==> config.mk <==
export PLATFORM = ihp-sg13g2
export DESIGN_NAME = approx_adder_err_sweep_flat
export DESIGN_NICKNAME = d
export VERILOG_FILES = /design/src/rtl/adder_eval_pkg.sv /design/src/rtl/approx_adder_err_sweep_if.sv /design/src/rtl/err_accum.sv /design/src/rtl/approx_adder_err_sweep.sv /design/src/flat_wrapper.sv
export SDC_FILE = /design/constraint.sdc
export NUM_CORES = 1
export LEC_CHECK = 0
export ABC_CLOCK_PERIOD_IN_PS = 5810
export BUFFER_PORTS_ARGS = -buffer_cell sg13g2_buf_4
export CAP_MARGIN = 20
export CORE_MARGIN = 20
export CORE_UTILIZATION = 45
export DETAILED_ROUTE_END_ITERATION = 16
export GPL_TIMING_DRIVEN = 0
export SYNTH_ARGS = -nofsm -noshare
export SYNTH_HDL_FRONTEND = slang
export SYNTH_SLANG_ARGS = --single-unit
==> constraint.sdc <==
create_clock -name clk -period 5.81 [get_ports clk]
set_input_delay 0.2905 -clock clk [delete_from_list [all_inputs] [get_ports clk]]
set_output_delay 0.2905 -clock clk [all_outputs]
set_load 0.01 [all_outputs]
==> src/rtl/adder_eval_pkg.sv <==
// Shared types and width helpers for the approximate-adder error sweep.
//   state_e        : sweep controller states
//   sum_w/cnt_w    : widths of an AUT sum (W+1) and of the pair counters (2W+1)
//   acc_w_default  : default err_sum width, 3W+1, large enough for a full sweep
//   WAIT_W         : width of the per-pair settle counter (LAT is 0..15)
package adder_eval_pkg;

  typedef enum logic [1:0] {
    ST_IDLE = 2'd0,
    ST_RUN  = 2'd1,
    ST_DONE = 2'd2
  } state_e;

  localparam int unsigned WAIT_W = 4;

  function automatic int unsigned sum_w(input int unsigned w);
    return w + 1;
  endfunction

  function automatic int unsigned cnt_w(input int unsigned w);
    return 2 * w + 1;
  endfunction

  // Worst total is 2^(2W) * (2^(W+1) - 1) < 2^(3W+1).
  function automatic int unsigned acc_w_default(input int unsigned w);
    return 3 * w + 1;
  endfunction

endpackage

==> src/rtl/approx_adder_err_sweep_if.sv <==
// Bundle of control, AUT-facing and result signals of the error sweep.
//   master : evaluation side (drives start/abort, returns the AUT sum)
//   slave  : sweep controller (drives operands, status and error metrics)
interface approx_adder_err_sweep_if
  import adder_eval_pkg::*;
#(
  parameter int unsigned WIDTH = 8,
  parameter int unsigned ACC_W = acc_w_default(WIDTH)
);

  logic                 start;
  logic                 abort;
  logic                 busy;
  logic                 done;
  logic                 err_valid;
  logic [WIDTH-1:0]     dut_a;
  logic [WIDTH-1:0]     dut_b;
  logic [WIDTH:0]       dut_sum;
  logic [ACC_W-1:0]     err_sum;
  logic [WIDTH:0]       err_max;
  logic [2*WIDTH:0]     err_cnt;
  logic [WIDTH-1:0]     wce_a;
  logic [WIDTH-1:0]     wce_b;

  modport master (
    output start, abort, dut_sum,
    input  busy, done, err_valid, dut_a, dut_b,
           err_sum, err_max, err_cnt, wce_a, wce_b
  );

  modport slave (
    input  start, abort, dut_sum,
    output busy, done, err_valid, dut_a, dut_b,
           err_sum, err_max, err_cnt, wce_a, wce_b
  );

endinterface

==> src/rtl/err_accum.sv <==
// Error datapath: absolute difference between exact and AUT sum, then
// sum / nonzero-count / strict-max accumulation with worst-case operands.
//   clk, rst     : clock, asynchronous active-high reset
//   clr_i        : zero all accumulators (has priority over en_i)
//   en_i         : accumulate the current pair this cycle
//   a_i, b_i     : operands currently applied to the AUT
//   sum_i        : AUT result for a_i + b_i
//   err_sum_o, err_max_o, err_cnt_o, wce_a_o, wce_b_o : registered metrics
module err_accum
  import adder_eval_pkg::*;
#(
  parameter int unsigned WIDTH = 8,
  parameter int unsigned ACC_W = acc_w_default(WIDTH)
) (
  input  logic                         clk,
  input  logic                         rst,
  input  logic                         clr_i,
  input  logic                         en_i,
  input  logic [WIDTH-1:0]             a_i,
  input  logic [WIDTH-1:0]             b_i,
  input  logic [WIDTH:0]               sum_i,
  output logic [ACC_W-1:0]             err_sum_o,
  output logic [WIDTH:0]               err_max_o,
  output logic [2*WIDTH:0]             err_cnt_o,
  output logic [WIDTH-1:0]             wce_a_o,
  output logic [WIDTH-1:0]             wce_b_o
);

  localparam int unsigned SUM_W = sum_w(WIDTH);
  localparam int unsigned CNT_W = cnt_w(WIDTH);

  logic [SUM_W-1:0] exact;
  logic [SUM_W-1:0] err;
  logic             err_nz;

  logic [ACC_W-1:0] sum_q, sum_d;
  logic [SUM_W-1:0] max_q, max_d;
  logic [CNT_W-1:0] cnt_q, cnt_d;
  logic [WIDTH-1:0] wa_q, wa_d;
  logic [WIDTH-1:0] wb_q, wb_d;

  always_comb begin
    exact  = SUM_W'(a_i) + SUM_W'(b_i);
    err    = (exact >= sum_i) ? (exact - sum_i) : (sum_i - exact);
    err_nz = (err != '0);

    sum_d = sum_q;
    max_d = max_q;
    cnt_d = cnt_q;
    wa_d  = wa_q;
    wb_d  = wb_q;

    if (clr_i) begin
      sum_d = '0;
      max_d = '0;
      cnt_d = '0;
      wa_d  = '0;
      wb_d  = '0;
    end else if (en_i) begin
      sum_d = sum_q + ACC_W'(err);
      cnt_d = cnt_q + CNT_W'(err_nz);
      // Strict compare: on a tie the earliest pair stays recorded.
      if (err > max_q) begin
        max_d = err;
        wa_d  = a_i;
        wb_d  = b_i;
      end
    end
  end

  always_ff @(posedge clk or posedge rst) begin
    if (rst) begin
      sum_q <= '0;
      max_q <= '0;
      cnt_q <= '0;
      wa_q  <= '0;
      wb_q  <= '0;
    end else begin
      sum_q <= sum_d;
      max_q <= max_d;
      cnt_q <= cnt_d;
      wa_q  <= wa_d;
      wb_q  <= wb_d;
    end
  end

  assign err_sum_o = sum_q;
  assign err_max_o = max_q;
  assign err_cnt_o = cnt_q;
  assign wce_a_o   = wa_q;
  assign wce_b_o   = wb_q;

endmodule

==> src/rtl/approx_adder_err_sweep.sv <==
// Exhaustive error-characterisation controller for one approximate adder.
// Walks every (a, b) operand pair (b fastest), holds each pair for LAT+1
// cycles, samples the AUT sum on the last of them and accumulates error
// metrics through err_accum.
//   clk, rst : clock, asynchronous active-high reset
//   bus      : slave side of approx_adder_err_sweep_if
//              start/abort in, busy/done/err_valid out,
//              dut_a/dut_b out to the AUT, dut_sum in from the AUT,
//              err_sum/err_max/err_cnt/wce_a/wce_b result outputs
module approx_adder_err_sweep
  import adder_eval_pkg::*;
#(
  parameter int unsigned WIDTH = 8,
  parameter int unsigned LAT   = 0,
  parameter int unsigned ACC_W = acc_w_default(WIDTH)
) (
  input  logic                     clk,
  input  logic                     rst,
  approx_adder_err_sweep_if.slave  bus
);

  localparam logic [WAIT_W-1:0] LAT_CNT = WAIT_W'(LAT);

  state_e            state_q;
  logic [WIDTH-1:0]  a_q;
  logic [WIDTH-1:0]  b_q;
  logic [WAIT_W-1:0] wait_q;
  logic              busy_q;
  logic              done_q;
  logic              valid_q;

  logic              sample_now;
  logic              acc_en;
  logic              acc_clr;
  logic              last_pair;

  always_comb begin
    sample_now = (state_q == ST_RUN) && (wait_q == LAT_CNT);
    // An abort in the sample cycle suppresses that pair's update.
    acc_en     = sample_now && !bus.abort;
    acc_clr    = (state_q == ST_IDLE) && bus.start;
    last_pair  = (&a_q) && (&b_q);
  end

  always_ff @(posedge clk or posedge rst) begin
    if (rst) begin
      state_q <= ST_IDLE;
      a_q     <= '0;
      b_q     <= '0;
      wait_q  <= '0;
      busy_q  <= 1'b0;
      done_q  <= 1'b0;
      valid_q <= 1'b0;
    end else begin
      case (state_q)
        ST_IDLE: begin
          done_q <= 1'b0;
          if (bus.start) begin
            state_q <= ST_RUN;
            busy_q  <= 1'b1;
            valid_q <= 1'b0;
            a_q     <= '0;
            b_q     <= '0;
            wait_q  <= '0;
          end
        end

        ST_RUN: begin
          if (bus.abort) begin
            state_q <= ST_IDLE;
            busy_q  <= 1'b0;
          end else if (wait_q == LAT_CNT) begin
            wait_q <= '0;
            if (last_pair) begin
              // Operands stay at all-ones after the final pair.
              state_q <= ST_DONE;
              busy_q  <= 1'b0;
              done_q  <= 1'b1;
            end else begin
              b_q <= b_q + 1'b1;
              if (&b_q) begin
                a_q <= a_q + 1'b1;
              end
            end
          end else begin
            wait_q <= wait_q + 1'b1;
          end
        end

        ST_DONE: begin
          state_q <= ST_IDLE;
          done_q  <= 1'b0;
          valid_q <= 1'b1;
        end

        default: begin
          state_q <= ST_IDLE;
          busy_q  <= 1'b0;
          done_q  <= 1'b0;
        end
      endcase
    end
  end

  err_accum #(
    .WIDTH (WIDTH),
    .ACC_W (ACC_W)
  ) u_err_accum (
    .clk       (clk),
    .rst       (rst),
    .clr_i     (acc_clr),
    .en_i      (acc_en),
    .a_i       (a_q),
    .b_i       (b_q),
    .sum_i     (bus.dut_sum),
    .err_sum_o (bus.err_sum),
    .err_max_o (bus.err_max),
    .err_cnt_o (bus.err_cnt),
    .wce_a_o   (bus.wce_a),
    .wce_b_o   (bus.wce_b)
  );

  assign bus.busy      = busy_q;
  assign bus.done      = done_q;
  assign bus.err_valid = valid_q;
  assign bus.dut_a     = a_q;
  assign bus.dut_b     = b_q;

endmodule

==> src/flat_wrapper.sv <==
// flat-port wrapper written by rule: the top's interface ports become plain ports
module approx_adder_err_sweep_flat import adder_eval_pkg::*;
#(
  parameter int unsigned WIDTH = 8,
  parameter int unsigned LAT   = 0,
  parameter int unsigned ACC_W = acc_w_default(WIDTH)
)
  (clk, rst, bus_start, bus_abort, bus_dut_sum, bus_busy, bus_done, bus_err_valid, bus_dut_a, bus_dut_b, bus_err_sum, bus_err_max, bus_err_cnt, bus_wce_a, bus_wce_b);
  approx_adder_err_sweep_if #(.WIDTH(WIDTH), .ACC_W(ACC_W)) bus_i ();
  input  logic clk;
  input  logic rst;
  input wire logic [$bits(bus_i.start)-1:0] bus_start;
  input wire logic [$bits(bus_i.abort)-1:0] bus_abort;
  input wire logic [$bits(bus_i.dut_sum)-1:0] bus_dut_sum;
  output wire logic [$bits(bus_i.busy)-1:0] bus_busy;
  output wire logic [$bits(bus_i.done)-1:0] bus_done;
  output wire logic [$bits(bus_i.err_valid)-1:0] bus_err_valid;
  output wire logic [$bits(bus_i.dut_a)-1:0] bus_dut_a;
  output wire logic [$bits(bus_i.dut_b)-1:0] bus_dut_b;
  output wire logic [$bits(bus_i.err_sum)-1:0] bus_err_sum;
  output wire logic [$bits(bus_i.err_max)-1:0] bus_err_max;
  output wire logic [$bits(bus_i.err_cnt)-1:0] bus_err_cnt;
  output wire logic [$bits(bus_i.wce_a)-1:0] bus_wce_a;
  output wire logic [$bits(bus_i.wce_b)-1:0] bus_wce_b;
  assign bus_i.start = bus_start;
  assign bus_i.abort = bus_abort;
  assign bus_i.dut_sum = bus_dut_sum;
  assign bus_busy = bus_i.busy;
  assign bus_done = bus_i.done;
  assign bus_err_valid = bus_i.err_valid;
  assign bus_dut_a = bus_i.dut_a;
  assign bus_dut_b = bus_i.dut_b;
  assign bus_err_sum = bus_i.err_sum;
  assign bus_err_max = bus_i.err_max;
  assign bus_err_cnt = bus_i.err_cnt;
  assign bus_wce_a = bus_i.wce_a;
  assign bus_wce_b = bus_i.wce_b;
  approx_adder_err_sweep #(.WIDTH(WIDTH), .LAT(LAT), .ACC_W(ACC_W)) u_core (.clk(clk), .rst(rst), .bus(bus_i));
endmodule
==> ihp-sg13g2_excerpts/config.mk <==
# Excerpt of ihp-sg13g2/config.mk
# A value set with ?= is a default, which the design's own settings replace.
export DONT_USE_CELLS += \
sg13g2_lgcp_1 \
sg13g2_sighold \
sg13g2_slgcp_1 \
sg13g2_dfrbp_2
export MIN_ROUTING_LAYER    ?= Metal2
export MAX_ROUTING_LAYER    ?= Metal5
==> ihp-sg13g2_excerpts/tech.lef <==
# Excerpt of ihp-sg13g2/lef/sg13g2_tech.lef
LAYER Metal2
  TYPE ROUTING ;
  DIRECTION VERTICAL ;
  PITCH 0.48 ;
  WIDTH 0.20 ;
END Metal2
LAYER Metal3
  TYPE ROUTING ;
  DIRECTION HORIZONTAL ;
  PITCH 0.42 ;
  WIDTH 0.20 ;
END Metal3
LAYER Metal4
  TYPE ROUTING ;
  DIRECTION VERTICAL ;
  PITCH 0.48 ;
  WIDTH 0.20 ;
END Metal4
LAYER Metal5
  TYPE ROUTING ;
  DIRECTION HORIZONTAL ;
  PITCH 0.42 ;
  WIDTH 0.20 ;
END Metal5
# Excerpt of ihp-sg13g2/lef/sg13g2_stdcell.lef
SITE CoreSite
  CLASS CORE ;
  SIZE 0.48 BY 3.78 ;
END CoreSite
==> ihp-sg13g2_excerpts/setRC.tcl <==
# Excerpt of ihp-sg13g2/setRC.tcl
# Resistance in kohm and capacitance in pF, per um of wire. Final timing uses extracted values instead.
set_layer_rc -layer Metal2 -resistance 2.53519E-03 -capacitance 1.69121E-04
set_layer_rc -layer Metal3 -resistance 1.54329E-03 -capacitance 1.82832E-04
set_layer_rc -layer Metal4 -resistance 6.31424E-04 -capacitance 1.66454E-04
set_layer_rc -layer Metal5 -resistance 6.84051E-04 -capacitance 8.57431E-05
set_wire_rc -signal -resistance 2.07259E-03 -capacitance 1.73072E-04
set_wire_rc -clock -resistance 2.48603E-03 -capacitance 1.44812E-04
==> ihp-sg13g2_excerpts/cells.lib <==
/* An excerpt, not the whole library; the values are those that the flow read. It holds, for a
   selection of cell families, the type with the most instances after synthesis (run 1). It also
   covers part of the worst setup path after layout (run 1). Delay tables are given for some arcs of
   that path. Further tables are examples, with their first few index points only. Everything else
   is left out. */
/* ihp-sg13g2/lib/sg13g2_stdcell_typ_1p20V_25C.lib */
library (sg13g2_stdcell_typ_1p20V_25C) {
  delay_model : table_lookup;
  capacitive_load_unit (1,pf);
  leakage_power_unit : "1pW";
  time_unit : "1ns";
  voltage_unit : "1V";
  input_threshold_pct_fall : 50;
  input_threshold_pct_rise : 50;
  nom_temperature : 25;
  nom_voltage : 1.2;
  output_threshold_pct_fall : 50;
  output_threshold_pct_rise : 50;
  slew_lower_threshold_pct_fall : 20;
  slew_lower_threshold_pct_rise : 20;
  slew_upper_threshold_pct_fall : 80;
  slew_upper_threshold_pct_rise : 80;
  operating_conditions (sg13g2_stdcell_typ_1p20V_25C) {
    process : 1;
    temperature : 25;
    voltage : 1.2;
  }
  lu_table_template (TIMING_DELAY_7x7ds1) {
    variable_1 : input_net_transition;
    variable_2 : total_output_net_capacitance;
  }
  power_lut_template (passive_POWER_7x1ds1) {
    variable_1 : input_transition_time;
  }
  cell (sg13g2_buf_1) {
    area : 7.2576;
    pin (X) {
      direction : "output";
      function : "A";
      timing () {
        related_pin : "A";
        timing_sense : positive_unate;
        timing_type : combinational;
        cell_fall (TIMING_DELAY_7x7ds1) {
          index_1 ("0.0186, 0.0966, 0.174, 0.3294, 0.6408, 1.263, 2.5074");
          index_2 ("0.001, 0.0234, 0.039, 0.0648, 0.108, 0.18, 0.3");
          values ( \
            "0.0526983, 0.107891, 0.142774, 0.200168, 0.296146, 0.455843, 0.722237", \
            "0.0854813, 0.142136, 0.177085, 0.234525, 0.330515, 0.491617, 0.756459", \
            "0.105421, 0.163464, 0.198522, 0.256115, 0.352066, 0.511884, 0.778005", \
            "0.132725, 0.194589, 0.229552, 0.287209, 0.383192, 0.54323, 0.809102", \
            "0.16867, 0.237272, 0.27227, 0.32979, 0.425438, 0.585066, 0.851331", \
            "0.212305, 0.292907, 0.329177, 0.387075, 0.482603, 0.641712, 0.908017", \
            "0.262584, 0.362418, 0.402889, 0.463657, 0.559591, 0.719389, 0.985341" \
          );
        }
      }
    }
    pin (A) {
      direction : "input";
      capacitance : 0.00226339;
    }
  }
  cell (sg13g2_dfrbpq_1) {
    area : 48.9888;
    cell_leakage_power : 510.516;
    pin (Q) {
      direction : "output";
      function : "IQ";
    }
    pin (CLK) {
      direction : "input";
      capacitance : 0.00276968;
      internal_power () {
        rise_power (passive_POWER_7x1ds1) {
          index_1 ("0.0186, 0.0966");
          values ( \
            "0.0110468, 0.0106605" \
          );
        }
      }
    }
    pin (D) {
      direction : "input";
      capacitance : 0.00141962;
    }
    pin (RESET_B) {
      direction : "input";
      capacitance : 0.00508666;
    }
    ff (IQ,IQN) {
      clear : "RESET_B'";
      clocked_on : "CLK";
      next_state : "D";
    }
  }
  cell (sg13g2_nand2_1) {
    area : 7.2576;
    cell_leakage_power : 81.2456;
    pin (Y) {
      direction : "output";
      function : "!(A*B)";
    }
    pin (A) {
      direction : "input";
      capacitance : 0.00288593;
    }
    pin (B) {
      direction : "input";
      capacitance : 0.00297812;
    }
  }
  cell (sg13g2_nand3b_1) {
    area : 12.7008;
    pin (Y) {
      direction : "output";
      function : "!(!A_N*B*C)";
      timing () {
        related_pin : "A_N";
        timing_sense : positive_unate;
        timing_type : combinational;
        cell_rise (TIMING_DELAY_7x7ds1) {
          index_1 ("0.0186, 0.0966, 0.174, 0.3294, 0.6408, 1.263, 2.5074");
          index_2 ("0.001, 0.0234, 0.039, 0.0648, 0.108, 0.18, 0.3");
          values ( \
            "0.0549079, 0.1195, 0.162832, 0.234508, 0.354152, 0.553448, 0.885461", \
            "0.088347, 0.153572, 0.19705, 0.268636, 0.388261, 0.587871, 0.919588", \
            "0.109583, 0.17525, 0.218786, 0.290191, 0.409819, 0.609231, 0.94149", \
            "0.139806, 0.207043, 0.25019, 0.321721, 0.441278, 0.640783, 0.972894", \
            "0.180736, 0.252942, 0.295869, 0.367354, 0.48638, 0.685741, 1.01781", \
            "0.236668, 0.320865, 0.363197, 0.434253, 0.55363, 0.751948, 1.08296", \
            "0.308638, 0.411987, 0.459141, 0.530151, 0.649159, 0.848522, 1.18019" \
          );
        }
      }
    }
    pin (A_N) {
      direction : "input";
      capacitance : 0.00222256;
    }
    pin (B) {
      direction : "input";
      capacitance : 0.00297309;
    }
    pin (C) {
      direction : "input";
      capacitance : 0.00298984;
    }
  }
  cell (sg13g2_nor2_2) {
    area : 10.8864;
    pin (Y) {
      direction : "output";
      function : "!(A+B)";
      timing () {
        related_pin : "A";
        timing_sense : negative_unate;
        timing_type : combinational;
        cell_fall (TIMING_DELAY_7x7ds1) {
          index_1 ("0.0186, 0.0966, 0.174, 0.3294, 0.6408, 1.263, 2.5074");
          index_2 ("0.001, 0.0234, 0.039, 0.0648, 0.108, 0.18, 0.3");
          values ( \
            "0.0236448, 0.0508169, 0.0683908, 0.097183, 0.145152, 0.224997, 0.357875", \
            "0.0488899, 0.091966, 0.11369, 0.145627, 0.195128, 0.275196, 0.407952", \
            "0.0630889, 0.119788, 0.147083, 0.184969, 0.24015, 0.323685, 0.457255", \
            "0.0821447, 0.160538, 0.196736, 0.246165, 0.313683, 0.409898, 0.552432", \
            "0.107761, 0.21851, 0.269656, 0.336558, 0.427792, 0.549322, 0.718819", \
            "0.140389, 0.295625, 0.369342, 0.466302, 0.592059, 0.759088, 0.979223", \
            "0.180284, 0.392225, 0.497334, 0.637543, 0.821696, 1.05597, 1.36156" \
          );
        }
      }
    }
    pin (A) {
      direction : "input";
      capacitance : 0.00580332;
    }
    pin (B) {
      direction : "input";
      capacitance : 0.00560432;
    }
  }
  cell (sg13g2_o21ai_1) {
    area : 9.072;
    cell_leakage_power : 126.64;
    pin (Y) {
      direction : "output";
      function : "!((A1+A2)*B1)";
    }
    pin (A1) {
      direction : "input";
      capacitance : 0.00337155;
    }
    pin (A2) {
      direction : "input";
      capacitance : 0.0033406;
    }
    pin (B1) {
      direction : "input";
      capacitance : 0.00320963;
    }
  }
}
* After elaboration in Yosys (flattened, before gate mapping)
Cells that the tools add are included.
** Storage, ports and cells
- Register bits after elaboration :: 92
- Output and inout bits :: 86
- Input bits :: 13
** Operators by class
- Bitwise logic cells :: 1
- $lt $le $gt $ge :: 2
- Reductions and logical operators :: 22
- Equal/unequal tests :: 10
- Mux-type cells :: 44
- Add/subtract/negate cells :: 8
** Operators with widths (number)
- two-way mux 8 bit :: 14
- two-way mux 25 bit :: 2
- two-way mux 9 bit :: 4
- two-way mux 17 bit :: 2
- case mux 8 bit (2 select lines) :: 2
- adder 25 x 9 -> 25 bit :: 1
- subtractor 9 bit :: 2
- adder 17 x 1 -> 17 bit :: 1
- adder 8 x 1 -> 8 bit, second input constant :: 2
- AND reduction 8 bit :: 2
- two-way mux 4 bit :: 3
- != test 2 bit, second input constant :: 5
- adder 8 x 8 -> 9 bit :: 1
- >= comparator 9 bit :: 1
- greater-than comparator 9 bit :: 1
- two-way mux 1 bit :: 9
- AND reduction 3 bit :: 3
- nonzero test 9 bit :: 1
- two-way mux 2 bit :: 4
- case mux 4 bit (2 select lines) :: 1
- nonzero test 2 bit :: 4
- AND reduction 6 bit :: 1
- AND reduction 5 bit :: 1
- adder 4 x 1 -> 4 bit, second input constant :: 1
- other kinds (15) :: 19

* Longest topological paths before layout
Gate-level depths: netlist (run 1).
- Word-level depth :: 7
- Mapped depth :: 26

* Hierarchy
Synthesis (run 1) repeated with hierarchy kept, for this count alone.
** Second synthesis, totals
- Cell total of the unflattened synthesis :: 905
- Area, all modules :: 12462.6 µm²
** Modules (own cells, without submodules)
- err_accum :: area each 9928.0 µm², times used 1, cells each 746
- approx_adder_err_sweep :: area each 2534.6 µm², times used 1, cells each 159

* Worst setup path before layout (run 1)
OpenSTA, ideal clock, no wires.
- Kind :: reg2reg
- Start point :: register u_core.b_q[1], in the netlist u_core.bus.dut_b[1]
- End point :: register u_core.u_err_accum.sum_q[23], in the netlist u_core.u_err_accum.err_sum_o[23]
- Path buffers :: 6
- Path slack :: 2566 ps
- Setup time :: 119 ps
- Arrival :: 3125 ps
- Cell stages (with the launch flop) :: 24
- Data required time :: 5691 ps
- Cell sequence :: dfrbpq_1 a22oi_1 buf_4 or2_1 buf_8 xnor2_1 a221oi_1 a21oi_2 o21ai_1 a221oi_1 buf_4 or4_1 buf_2 and4_1 nor4_1 a21oi_2 a221oi_1 buf_4 or4_1 nand4_1 buf_8 nand4_1 mux2_1 a21o_1
** Between the ends
- Word-level cells in the longest chain between the ends :: 6
- Elaborated cells between the ends (all ways) :: 8
** Ends and longest elaborated chain
- from (decl) :: RTL line approx_adder_err_sweep.sv:26 : logic [WIDTH-1:0] b_q;
- from (signal assigned) :: RTL line approx_adder_err_sweep.sv:80 : b_q <= b_q + 1'b1;
- adder 8 x 8 -> 9 bit (*) :: RTL line err_accum.sv:43 : exact = SUM_W'(a_i) + SUM_W'(b_i);
- subtractor 9 bit / >= comparator 9 bit (equally long branches) :: RTL line err_accum.sv:44 : err = (exact >= sum_i) ? (exact - sum_i) : (sum_i - exact);
- two-way mux 9 bit (*) :: RTL line err_accum.sv:44
- adder 25 x 9 -> 25 bit (*) :: RTL line err_accum.sv:60 : sum_d = sum_q + ACC_W'(err);
- two-way mux 25 bit (*) :: RTL line err_accum.sv:59 : end else if (en_i) begin
- two-way mux 25 bit (*) :: RTL line err_accum.sv:53 : if (clr_i) begin
- to (signal assigned) :: RTL line err_accum.sv:79 : sum_q <= sum_d;
- to (decl) :: RTL line err_accum.sv:36 : logic [ACC_W-1:0] sum_q, sum_d;
Mark *: on every way between the ends. The rest lies on a longest branch, timed or not. The select of a mux whose other input is x is not followed.
A chain may end at the register's enable or synchronous reset.

* Worst setup path in the final report (run 1)
- Start point :: register u_core.b_q[1], in the netlist u_core.bus.dut_b[1]
- End point :: register u_core.u_err_accum.max_q[3], in the netlist u_core.u_err_accum.err_max_o[3]
** Between the ends
- Word-level cells in the longest chain between the ends :: 6
- Elaborated cells between the ends (all ways) :: 11
** Ends and longest elaborated chain
- adder 8 x 8 -> 9 bit (*) :: RTL line err_accum.sv:43
- subtractor 9 bit / >= comparator 9 bit (equally long branches) :: RTL line err_accum.sv:44
- two-way mux 9 bit (*) :: RTL line err_accum.sv:44
- greater-than comparator 9 bit / two-way mux 9 bit (equally long branches) :: RTL line err_accum.sv:63 : if (err > max_q) begin
- nonzero test 2 bit (no source line) / two-way mux 9 bit (equally long branches)
- AND reduction 2 bit (no source line) / two-way mux 9 bit (equally long branches)
- to (signal assigned) :: RTL line err_accum.sv:80 : max_q <= max_d;
- to (decl) :: RTL line err_accum.sv:37 : logic [SUM_W-1:0] max_q, max_d;
Marked as above.

* Cells and area after synthesis (run 1), for the excerpt's cell types
** Instances and area
- o21ai_1 :: number 96, area 870.9 µm²
- dfrbpq_1 :: number 92, area 4507.0 µm²
- nand2_1 :: number 86, area 624.2 µm²
- buf_1 :: number 52, area 377.4 µm²
- nand3b_1 :: number 8, area 101.6 µm²
- nor2_2 :: number 1, area 10.9 µm²
- other types (29) :: number 590, area 6164.7 µm²
- all cells :: number 925, area 12656.6 µm²

* Cell delays on the worst setup path of the routed design (run 1)
Extracted parasitics: loads include the wires, and delays are computed at the effective capacitance, not at the whole load.
** Start of the path
- Kind :: reg2reg
- Launch clock arrival :: 0.2962 ns
** Arc by arc
- dfrbpq_1 :: timing arc CLK -> Q, edges rise -> rise, wire delay to the input 0.0000 ns, input transition 0.0287 ns, output load 0.0372 pF, arc delay 0.2646 ns, arrival at the output 0.5609 ns
- buf_16 :: timing arc A -> X, edges rise -> rise, wire delay to the input 0.0002 ns, input transition 0.1559 ns, output load 0.0117 pF, arc delay 0.1145 ns, arrival at the output 0.6756 ns
- buf_1 :: timing arc A -> X, edges rise -> rise, wire delay to the input 0.0001 ns, input transition 0.0239 ns, output load 0.0386 pF, arc delay 0.1600 ns, arrival at the output 0.8356 ns
- nor2_2 :: timing arc A -> Y, edges rise -> fall, wire delay to the input 0.0003 ns, input transition 0.1624 ns, output load 0.0261 pF, arc delay 0.1200 ns, arrival at the output 0.9559 ns
- or2_1 :: timing arc B -> X, edges fall -> fall, wire delay to the input 0.0002 ns, input transition 0.0790 ns, output load 0.0090 pF, arc delay 0.1341 ns, arrival at the output 1.0902 ns
- buf_8 :: timing arc A -> X, edges fall -> fall, wire delay to the input 0.0001 ns, input transition 0.0448 ns, output load 0.0228 pF, arc delay 0.0832 ns, arrival at the output 1.1735 ns
- xnor2_1 :: timing arc A -> Y, edges fall -> fall, wire delay to the input 0.0002 ns, input transition 0.0246 ns, output load 0.0189 pF, arc delay 0.1511 ns, arrival at the output 1.3248 ns
- a221oi_1 :: timing arc B2 -> Y, edges fall -> rise, wire delay to the input 0.0001 ns, input transition 0.1304 ns, output load 0.0172 pF, arc delay 0.2926 ns, arrival at the output 1.6175 ns
- a21oi_2 :: timing arc A2 -> Y, edges rise -> fall, wire delay to the input 0.0003 ns, input transition 0.2736 ns, output load 0.0069 pF, arc delay 0.1204 ns, arrival at the output 1.7382 ns
- o21ai_1 :: timing arc A1 -> Y, edges fall -> rise, wire delay to the input 0.0000 ns, input transition 0.0690 ns, output load 0.0224 pF, arc delay 0.2371 ns, arrival at the output 1.9753 ns
- a221oi_1 :: timing arc B2 -> Y, edges rise -> fall, wire delay to the input 0.0004 ns, input transition 0.2477 ns, output load 0.0050 pF, arc delay 0.1364 ns, arrival at the output 2.1121 ns
- buf_4 :: timing arc A -> X, edges fall -> fall, wire delay to the input 0.0000 ns, input transition 0.1187 ns, output load 0.0367 pF, arc delay 0.1318 ns, arrival at the output 2.2440 ns
- (+3 left out)
- mux2_1 :: timing arc S -> X, edges rise -> fall, wire delay to the input 0.0001 ns, input transition 0.1808 ns, output load 0.0120 pF, arc delay 0.2270 ns, arrival at the output 2.8674 ns
- o21ai_1 :: timing arc A1 -> Y, edges fall -> rise, wire delay to the input 0.0001 ns, input transition 0.0602 ns, output load 0.0044 pF, arc delay 0.1060 ns, arrival at the output 2.9734 ns
- a21oi_1 :: timing arc A2 -> Y, edges rise -> fall, wire delay to the input 0.0000 ns, input transition 0.0821 ns, output load 0.0161 pF, arc delay 0.1354 ns, arrival at the output 3.1089 ns
- buf_1 :: timing arc A -> X, edges fall -> fall, wire delay to the input 0.0005 ns, input transition 0.1170 ns, output load 0.0108 pF, arc delay 0.1157 ns, arrival at the output 3.2251 ns
- buf_1 :: timing arc A -> X, edges fall -> fall, wire delay to the input 0.0000 ns, input transition 0.0443 ns, output load 0.0358 pF, arc delay 0.1466 ns, arrival at the output 3.3718 ns
- nor2_1 :: timing arc B -> Y, edges fall -> rise, wire delay to the input 0.0005 ns, input transition 0.1161 ns, output load 0.0346 pF, arc delay 0.2764 ns, arrival at the output 3.6487 ns
- nand3b_1 :: timing arc A_N -> Y, edges rise -> rise, wire delay to the input 0.0002 ns, input transition 0.2966 ns, output load 0.0076 pF, arc delay 0.1531 ns, arrival at the output 3.8020 ns
- a21o_1 :: timing arc A1 -> X, edges rise -> rise, wire delay to the input 0.0000 ns, input transition 0.0685 ns, output load 0.0074 pF, arc delay 0.1239 ns, arrival at the output 3.9259 ns
- buf_1 :: timing arc A -> X, edges rise -> rise, wire delay to the input 0.0001 ns, input transition 0.0516 ns, output load 0.0219 pF, arc delay 0.1251 ns, arrival at the output 4.0510 ns
- buf_1 :: timing arc A -> X, edges rise -> rise, wire delay to the input 0.0002 ns, input transition 0.0966 ns, output load 0.0504 pF, arc delay 0.2238 ns, arrival at the output 4.2750 ns
- nand2_1 :: timing arc A -> Y, edges rise -> fall, wire delay to the input 0.0001 ns, input transition 0.2100 ns, output load 0.0311 pF, arc delay 0.2490 ns, arrival at the output 4.5242 ns
- a21o_1 :: timing arc A2 -> X, edges fall -> fall, wire delay to the input 0.0009 ns, input transition 0.2080 ns, output load 0.0055 pF, arc delay 0.1741 ns, arrival at the output 4.6992 ns
** End of the path
- Arrival :: 4.6993 ns
- Data required time :: 5.9964 ns
- Path slack :: 1.2972 ns

==> metrics.cfg, run 1 <==
[route]
postRouteAntennaNets=0
route.final.wire_length_um=31300
average_wire_length_per_cell_after_detail_routing_um=28.7
metal2_length_um=15800
dr_wl_metal4_um=780
avgViaCountPerCell=6.42
initialDrtViolationCount=372
num_vias=7013
metal3_wirelength_um=14700
drt_drc_violations_left=0
dr.pass1.iters=4

[synth]
synth.area.top_cells=dfrbpq_1 (36%), o21ai_1 (6.9%), a21o_1 (5.6%), a21oi_1 (5.2%), nand2_1 (4.9%)
avgSynthCellArea_um2=13.7
ys_ff_latch=92
synth_area_leader_cell=dfrbpq_1
synth_top_area_share_pct=35.6
yosysSeqAreaShare_pct=35.6
count_of_unique_library_cells_instantiated_by_yosys=35
synthesis.yosys.warnings=1
synth_fp_nets=938
synth_cells=925
synth.cell_area_um2=12700

[cts]
postCtsSetupBuffers=0
clkTransAtPathRegs_ns=0.03
ctsLongestPathBuffers=2
tritoncts_num_sinks=92
clk_latency_ns=0.30
cts_tree=done
cts.htree.levels=4
cts_made_buffers=17
cts_resized=0
clock-root-buffer=buf_8
cts.hold.buffers_added=0

[place]
dp.final_hpwl_um=25400
detailed_place.area_um2=14400
detailedPlace.worstSlack_ns=1.37
finalWeightedCongestion=0.516
io_buffer_count=91

[cells_and_area]
antenna-diode-count=0
synthToLayoutAreaGrowth_pct=19.7
stdcell_area_um2=15100
total_number_of_nets_in_the_final_design=1103
filler_cells=1556
final_layout_size_suffix_gt1_share_pct=13.4

[die]
die_height_um=208
boundaryPins=99
dieWidth_um=208
fp.dieArea_um2=43100
tapCellCount=0
rows=43
core-area_um2=27200
floorplan.initialDensity_pct=46.5

[timing]
max_transition_viols_final=0
max_slew.worst_pin.slew_ns=0.430
final.min_clock_period_ns=4.51
post-route-period-util_pct=77.7
hold_violations=0
maxSlewHeadroom_pct=82.9
setup-violations-final=0
worst_clock_skew_ns=0.0124
max_freq_mhz=222
post-route-worst-setup-slack_ns=1.30
setup_total_negative_slack_ns=0
rsz0062_at_grt=no
max_fanout_violation_count=1

[pwr]
power_density_nw_per_um2=184
leakage_nw=847
total_power_mw=2.79
power.ir.vdd_worst_uv=15300

[critical_path]
critical_path_peak_fanout=8
crit_type=reg -> reg
worst_setup_path_end_kind=register
critical_path.top_delay_family=compound AO/OA/AOI/OAI gates
timing.critical_path.slowest_stage_cell=a221oi_1
worst_ep_required_ns=6.00
worst-path-buf-inv=10
critical_path_arrival_ns=4.70
worst_path_largest_cell_delay_ns=0.29
critPathLaunchType=register
timing.critical_path.mode_cell=buf_1

[global_routing]
grt_pass1_vias=7059
grt_pass1_wl_um=47700
globalRoute.totalOverflow=0
antenna_found_initial=0
gr-usage-all-layers_pct=9.72
grt_start_max_net_pins=17

[outcome]
status=finished with violations
violations=fanout limit

[job]
cap_viol_max_count=0

[min_path]
timing.hold.worst.class=in -> reg

## where the power goes
group          internal, mW  switching (mW)
clock                 0.414           0.200
sequential             1.03          0.0784
combinational         0.454           0.613
## synth_stat cells (all sizes together)
cell type  count
o21ai         96
dfrbpq        92
nand2         87
a21oi         79
buf           79
nor2          72
a21o          56
inv           50
nand3         50
and2          38
xnor2         33
nor3          28
nor4          22
a22oi         16
nand4         15
or2           14
or3           14
a221oi        13
and3          11
nand2b        11
nor2b         10
xor2          10
nand3b         8
or4            8
and4           7
mux2           6
## cell type report
cell class	instances	area (um^2)	share of cell area (%)
Multi-Input combinational cell	704	7030	46.4
Sequential cell	92	4510	29.8
Timing Repair Buffer	146	1720	11.4
Buffer	79	851	5.62
Clock buffer	17	749	4.95
Inverter	50	272	1.80
Clock inverter	4	21.8	0.144
## layer usage
layer	part of all wire (%)	global-route usage (%)
Metal3	47	16.5
Metal2	51	23.0
Metal4	2.5	0
Metal5	0	0
## worst register-to-register path: stages, from the launching register on
cell	delay [ns]
dfrbpq_1	0.26
buf_16	0.11
buf_1	0.16
nor2_2	0.12
or2_1	0.13
buf_8	0.08
xnor2_1	0.15
a221oi_1	0.29
a21oi_2	0.12
o21ai_1	0.24
a221oi_1	0.14
buf_4	0.13
buf_16	0.08
buf_1	0.14
nor2_1	0.18
mux2_1	0.23
o21ai_1	0.11
a21oi_1	0.14
buf_1	0.12
buf_1	0.15
nor2_1	0.28
nand3b_1	0.15
a21o_1	0.12
buf_1	0.13
buf_1	0.22
nand2_1	0.25
a21o_1	0.18
## layout by cell type (no fill, tap or decap), types with 6 or more instances in the layout
master / n
a21o_1: 56
a21oi_1: 73
a21oi_2: 6
a221oi_1: 13
a22oi_1: 16
and2_1: 38
and3_1: 11
and4_1: 7
buf_1: 107
buf_16: 18
buf_2: 8
buf_4: 101
buf_8: 8
dfrbpq_1: 92
inv_1: 54
mux2_1: 6
nand2_1: 86
nand2b_1: 11
nand3_1: 50
nand3b_1: 8
nand4_1: 15
nor2_1: 71
nor2b_1: 10
nor3_1: 27
nor4_1: 20
o21ai_1: 96
or2_1: 14
or3_1: 14
or4_1: 8
xnor2_1: 33
xor2_1: 10
## flip-flops by register name, summed over array words and instances, names as in the netlist
name and flops:
u_core.state_q 2, u_core.u_err_accum.err_sum_o 25, u_core.u_err_accum.err_cnt_o 17, u_core.wait_q 4, u_core.u_err_accum.wce_b_o 8, u_core.bus.dut_b 8, u_core.u_err_accum.err_max_o 9, u_core.bus.err_valid 1
u_core.bus.busy 1, u_core.u_err_accum.wce_a_o 8, u_core.bus.dut_a 8, u_core.bus.done 1
## per-stage QoR
stage                     instances  util, %  hold slack, ns
after floorplan                 925        -           0.270
after detailed placement       1071     52.8           0.292
after global placement         1016     51.3           0.295
after global routing           1092     55.6           0.112
after CTS                      1092     55.6           0.117
final                          1092     55.6           0.135
## cells by family after synthesis
group / Yosys count / share of synthesized area [%]
mux: 6 / 0.860
compound gates: 260 / 21.3
flops: 92 / 35.6
simple gates: 395 / 28.4
buf+inv: 129 / 8.87
xor+xnor: 43 / 4.93
## worst paths after layout
| check | depth (start not counted) | slack (ns) | end | startpoint |
|---|---|---|---|---|
| max reg2reg | 26 | 1.30 | u_core.u_err_accum.err_max_o[3] | u_core.bus.dut_b[1] |
| max | 26 | 1.30 | u_core.u_err_accum.err_max_o[3] | u_core.bus.dut_b[1] |
| min reg2reg | 1 | 0.30 | u_core.wait_q[3] | u_core.wait_q[3] |
| min in group asynchronous | 3 | 0.52 | u_core.u_err_accum.err_sum_o[9] | rst |
| min | 2 | 0.13 | u_core.state_q[1] | bus_abort |
| max in group asynchronous | 6 | 4.54 | u_core.u_err_accum.err_cnt_o[2] | rst |
Power figures use the tool's default switching activity.
==> run 2: changes to the inputs <==
--- a/config.mk
+++ b/config.mk
@@ -5,7 +5,7 @@
 export SDC_FILE = /design/constraint.sdc
 export NUM_CORES = 1
 export LEC_CHECK = 0
-export ABC_CLOCK_PERIOD_IN_PS = 5810
+export ABC_CLOCK_PERIOD_IN_PS = 4580
 export BUFFER_PORTS_ARGS = -buffer_cell sg13g2_buf_4
 export CAP_MARGIN = 20
 export CORE_MARGIN = 20
==> constraint.sdc (replaced) <==
create_clock -name clk -period 4.58 [get_ports clk]
set_input_delay 0.229 -clock clk [delete_from_list [all_inputs] [get_ports clk]]
set_output_delay 0.229 -clock clk [all_outputs]
set_load 0.01 [all_outputs]
==> run 2 against run 1 <==
  * The flow still finishes with violations (fanout limit)
  * Sequential power up 26%
  * Clock skew about the same
  * Non-clock buffer count up 3
  * Register-to-register slack worse by 1.1 ns
  * Sequential share of layout area down 0.085 points
  * Combinational power up 27%
  * Utilization up 0.16 points
  * Critical path type unchanged
  * Largest power group unchanged
==> metrics.cfg, run 2 (synthesized netlist as in run 1, its figures left out) <==
[critical_path]
crit_type=reg -> reg
critical_path_peak_fanout=8  ; unchanged
worstRegToRegCells=27  ; +3.8%
critPathLaunchType=register
worst_path_largest_cell_delay_ns=0.36  ; +0.07 ns
worst_ep_required_ns=4.76  ; -1.24 ns
worst_setup_path_end_kind=register
timing.critical_path.slowest_stage_cell=nor4_2
critical_path_arrival_ns=4.54  ; -0.16 ns

[cells_and_area]
total_number_of_nets_in_the_final_design=1106  ; +0.27%
stdcell_area_um2=15200  ; +0.29%
fin_cells=1095  ; +0.27%
layout_commonest_cell=buf_1
seq_area_um2=4510  ; unchanged
largest_register_ff_count=25  ; unchanged
synthToLayoutAreaGrowth_pct=20.0
final_layout_size_suffix_gt1_share_pct=13.8  ; +0.42 points
multiInputGateArea_um2=7050  ; +0.26%
antenna-diode-count=0  ; unchanged
filler_cells=1555  ; -0.064%
commonest_non_fill_non_tap_cells_in_the_layout=buf_1 (108), buf_4 (101), o21ai_1 (96)

[timing]
final.min_clock_period_ns=4.36  ; -0.154 ns
worst_slack_on_hold_paths_ns=0.0737  ; -0.0613 ns
max_slew.worst_pin.slew_ns=0.435  ; +0.00555 ns
max_freq_mhz=229  ; +3.5%
post-route-period-util_pct=95.2  ; +17 points
maxSlewHeadroom_pct=82.6  ; -0.22 points
max_fanout_violation_count=1  ; unchanged
hold_violations=0  ; unchanged
worst_clock_skew_ns=0.0124  ; +0.0000338 ns
max_transition_viols_final=0  ; unchanged
setup-violations-final=0  ; unchanged
setup_total_negative_slack_ns=0  ; unchanged

[job]
cap_viol_max_count=0  ; unchanged

[place]
finalWeightedCongestion=0.516  ; unchanged
io_buffer_count=91  ; unchanged
dp.final_hpwl_um=25400  ; unchanged
post-place-cells=1071  ; unchanged
detailed_place.area_um2=14400  ; unchanged

[die]
floorplan.initialDensity_pct=46.5  ; unchanged
dieWidth_um=208  ; unchanged
fp.dieArea_um2=43100  ; unchanged
tapCellCount=0  ; unchanged
boundaryPins=99  ; unchanged
rows=43  ; unchanged
die_height_um=208  ; unchanged
core-area_um2=27200  ; unchanged

[min_path]
timing.hold.worst.class=in -> reg
hold_path_depth=2  ; unchanged

[global_routing]
grt_pass1_vias=7059  ; unchanged
grt_start_max_net_pins=17  ; unchanged
antenna_found_initial=0  ; unchanged
grt_pass1_wl_um=47700  ; unchanged
gr-usage-all-layers_pct=9.72  ; unchanged
globalRoute.totalOverflow=0  ; unchanged

[route]
route.final.wire_length_um=31400  ; +0.43%
average_wire_length_per_cell_after_detail_routing_um=28.7  ; +0.15%
num_vias=7091  ; +1.1%
drt_drc_violations_left=0  ; unchanged
initialDrtViolationCount=355  ; -4.6%
dr.pass1.iters=5  ; +1
postRouteAntennaNets=0  ; unchanged
avgViaCountPerCell=6.48  ; +0.84%

[cts]
cts.htree.levels=4  ; unchanged
cts_made_buffers=17  ; unchanged
tritoncts_num_sinks=92  ; unchanged
ctsLongestPathBuffers=2  ; unchanged
clk_latency_ns=0.30  ; about the same
cts_tree=done
cts.hold.buffers_added=0  ; unchanged
clkTransAtPathRegs_ns=0.03  ; about the same
clock-root-buffer=buf_8

[outcome]
status=finished with violations
violations=fanout limit

[pwr]
leakage_nw=845  ; -0.23%
power_density_nw_per_um2=233  ; +27%
power.ir.vdd_worst_uv=20000  ; +31%

run 2: cell count changes in the layout (fill, tap and decap cells not counted), sizes merged:
cell / delta
buf: +3
run 2: where the power goes:
part           internal [mW]  switching (mW)  total (mW)
Clock                  0.525           0.253       0.779
Sequential              1.30          0.0999        1.40
Combinational          0.581           0.781        1.36
run 2: worst max-delay path, delay by kind of cell, from the launching register on:
| kind | cells | cell delay [ns] |
|---|---|---|
| flip-flops | 1 | 0.27 |
| XOR/XNOR | 1 | 0.17 |
| multiplexers | 1 | 0.18 |
| AND/OR/NAND/NOR | 7 | 1.23 |
| buffers and inverters | 10 | 1.26 |
| AO/OA/AOI/OAI | 8 | 1.14 |
run 2: worst paths after layout:
kind	from	endpoint	slack, ns
setup / recovery	u_core.bus.dut_b[1]	u_core.u_err_accum.err_sum_o[23]	0.22
hold / removal	bus_abort	u_core.state_q[1]	0.07
setup reg to reg	u_core.bus.dut_b[1]	u_core.u_err_accum.err_sum_o[23]	0.22
hold reg to reg	u_core.wait_q[3]	u_core.wait_q[3]	0.30
max in group asynchronous	rst	u_core.u_err_accum.err_cnt_o[2]	3.39
min in group asynchronous	rst	u_core.bus.dut_b[3]	0.44
run 2: final cells by class:
type,count,area share (%)
multi-input cells,704,46.4
flip-flops and latches,92,29.7
repair buffers,149,11.5
plain buffers,79,5.60
clock buffers,17,4.93
inverters,50,1.79
clock inverters,4,0.143
run 2: what timing repair did:
| item | in CTS | in global routing |
|---|---|---|
| setup buffers | 0 | 3 |
| endpoints found under the setup margin | 0 | 29 |
| gates resized for setup | 0 | 4 |
run 2: stage by stage:
| stage | power (mW) | worst slack, ns | utilization (%) |
|---|---|---|---|
| floorplan | 2.26 | 1.34 | - |
| global placement | 2.69 | 0.688 | 51.3 |
| detailed placement | 2.75 | 0.143 | 52.8 |
| CTS | 3.54 | 0.158 | 55.6 |
| global route | 3.72 | -0.0112 | 55.8 |
| finish | 3.54 | 0.221 | 55.8 |
run 2: per-layer routing:
layer	track usage, %	wire (um)	part of all wire, %
Metal3	16.5	14700	47
Metal4	0	910	2.9
Metal2	23.0	15800	50
Metal5	0	41	0.13
==> run 3: changes to the inputs <==
==> constraint.sdc (replaced) <==
create_clock -name clk -period 4.58 [get_ports clk]
set_input_delay 0.916 -clock clk [delete_from_list [all_inputs] [get_ports clk]]
set_output_delay 0.916 -clock clk [all_outputs]
set_load 0.01 [all_outputs]
==> run 3 against run 2 <==
  * The run still ends with fanout limit unresolved
  * First-iteration DRC count is 1.7% higher
  * Routed wire length increased by 0.13%
  * Clock power barely moved
  * Flip-flop and latch count unchanged
  * Clock skew decreased by 0.00096 ns
  * Power rose by 0.62%
  * Fmax increased by 0.45%
  * Sequential power about the same
  * Global-route usage is the same
  * Register-to-register slack improved by 0.16 ns
  * Critical path depth fell by 1
==> metrics.cfg, run 3 (synthesized netlist as in run 1, its figures left out) <==
[outcome]
status=finished with violations
violations=fanout limit

[critical_path]
critical_path_peak_fanout=8  ; unchanged
worst_ep_required_ns=4.76  ; about the same
crit_type=in -> reg
worst_path_largest_cell_delay_ns=0.25  ; -0.11 ns
timing.critical_path.slowest_stage_cell=a221oi_1
critPathLaunchType=primary input
worst_setup_path_end_kind=register
critical_path_arrival_ns=4.52  ; -0.02 ns

[cts]
cts_made_buffers=17  ; unchanged
clock-root-buffer=buf_8
cts.hold.buffers_added=0  ; unchanged
cts_tree=done
clk_latency_ns=0.30  ; about the same
tritoncts_num_sinks=92  ; unchanged
cts.htree.levels=4  ; unchanged
clkTransAtPathRegs_ns=0.03  ; about the same
ctsLongestPathBuffers=2  ; unchanged

[route]
drt_drc_violations_left=0  ; unchanged
initialDrtViolationCount=361  ; +1.7%
route.final.wire_length_um=31500  ; +0.13%
num_vias=7107  ; +0.23%
dr.pass1.iters=4  ; -1
postRouteAntennaNets=0  ; unchanged
avgViaCountPerCell=6.44  ; -0.50%
average_wire_length_per_cell_after_detail_routing_um=28.5  ; -0.59%

[global_routing]
antenna_found_initial=0  ; unchanged
grt_start_max_net_pins=17  ; unchanged
globalRoute.totalOverflow=0  ; unchanged
gr-usage-all-layers_pct=9.72  ; unchanged
grt_pass1_wl_um=47700  ; unchanged
grt_pass1_vias=7059  ; unchanged

[timing]
rsz0062_at_grt=no
post-route-period-util_pct=94.7  ; -0.42 points
max_freq_mhz=230  ; +0.45%
final.min_clock_period_ns=4.34  ; -0.0193 ns
max_slew.worst_pin.slew_ns=0.423  ; -0.0124 ns
worst_slack_on_hold_paths_ns=0.304  ; +0.230 ns
max_fanout_violation_count=1  ; unchanged
maxSlewHeadroom_pct=83.1  ; +0.50 points
setup-violations-final=0  ; unchanged
post-route-worst-setup-slack_ns=0.241  ; +0.0193 ns
max_transition_viols_final=0  ; unchanged
worst_clock_skew_ns=0.0115  ; -0.000957 ns
hold_violations=0  ; unchanged

[cells_and_area]
synthToLayoutAreaGrowth_pct=20.5
total_number_of_nets_in_the_final_design=1114  ; +0.72%
layout_commonest_cell=buf_1
fin_cells=1103  ; +0.73%
antenna-diode-count=0  ; unchanged
final_layout_size_suffix_gt1_share_pct=14.1  ; +0.35 points
final_util_pct=56.0  ; +0.23 points
largest_register_ff_count=25  ; unchanged
filler_cells=1557  ; +0.13%
commonest_non_fill_non_tap_cells_in_the_layout=buf_1 (112), buf_4 (101), o21ai_1 (96)

[pwr]
power.ir.vdd_worst_uv=20000  ; +0.16%
total_power_mw=3.57  ; +0.62%
leakage_nw=841  ; -0.51%
power_density_nw_per_um2=234  ; +0.21%

[place]
detailedPlace.worstSlack_ns=-0.293  ; -0.435 ns
dp.final_hpwl_um=25400  ; unchanged
io_buffer_count=91  ; unchanged
post-place-cells=1071  ; unchanged
finalWeightedCongestion=0.516  ; unchanged

[job]
cap_viol_max_count=0  ; unchanged

[die]
boundaryPins=99  ; unchanged
dieWidth_um=208  ; unchanged
floorplan.initialDensity_pct=46.5  ; unchanged
fp.dieArea_um2=43100  ; unchanged
core-area_um2=27200  ; unchanged
tapCellCount=0  ; unchanged
die_height_um=208  ; unchanged
rows=43  ; unchanged

[min_path]
timing.hold.worst.class=reg -> reg

## run 3: changes by cell type in the layout (fill, tap and decap cells not counted), sizes merged
| cell | delta |
|---|---|
| buf | +8 |
## run 3: path summary, 6_finish.rpt
| path | from | to | cells past startpoint | slack (ns) |
|---|---|---|---|---|
| max | bus_dut_sum[0] | u_core.u_err_accum.err_sum_o[23] | 26 | 0.24 |
| min | u_core.wait_q[3] | u_core.wait_q[3] | 1 | 0.30 |
| max reg2reg | u_core.bus.dut_b[1] | u_core.u_err_accum.err_sum_o[23] | 25 | 0.38 |
| min reg2reg | u_core.wait_q[3] | u_core.wait_q[3] | 1 | 0.30 |
| max in group asynchronous | rst | u_core.u_err_accum.err_cnt_o[2] | 6 | 2.69 |
| min in group asynchronous | rst | u_core.bus.dut_b[3] | 3 | 1.15 |
## run 3: stage by stage
step / instance area [um^2] / setup TNS [ns]
2_1_floorplan: 12700 / 0
3_3_place_gp: 14000 / 0
3_5_place_dp: 14400 / -6.72
4_1_cts: 15100 / 0
5_1_grt: 15300 / 0
6_report: 15300 / 0
## run 3: cell type report
type / count / area [um^2] / area share (%)
clock inverter: 4 / 21.8 / 0.143
clock buffer: 17 / 749 / 4.91
buffer: 79 / 851 / 5.58
sequential: 92 / 4510 / 29.5
multi-input combinational: 704 / 7040 / 46.2
timing repair buffer: 157 / 1810 / 11.9
inverter: 50 / 272 / 1.78
## run 3: worst max-delay path: cells and delay by family
| family | cells | cell delay (ns) |
|---|---|---|
| muxes | 1 | 0.16 |
| buffers and inverters | 9 | 1.15 |
| and+or+nand+nor | 8 | 1.05 |
| AOI/OAI and AO/OA | 8 | 1.23 |
## run 3: repair_timing
action / CTS / global route
gates resized for setup: 0 / 8
setup buffers: 0 / 11
setup endpoints to repair: 0 / 34
## run 3: power by group
group          internal, mW  switching [mW]
sequential             1.30           0.100
clock                 0.525           0.253
combinational         0.595           0.787
total                  2.43            1.14
## run 3: per-layer routing
layer   vias up  wire length (um)  GRT usage (%)
Metal2     3300             15700           23.0
Metal1     3646                 -              -
Metal3      161             14800           16.5
Metal4        0              1030              0
Metal5        -                 0              0
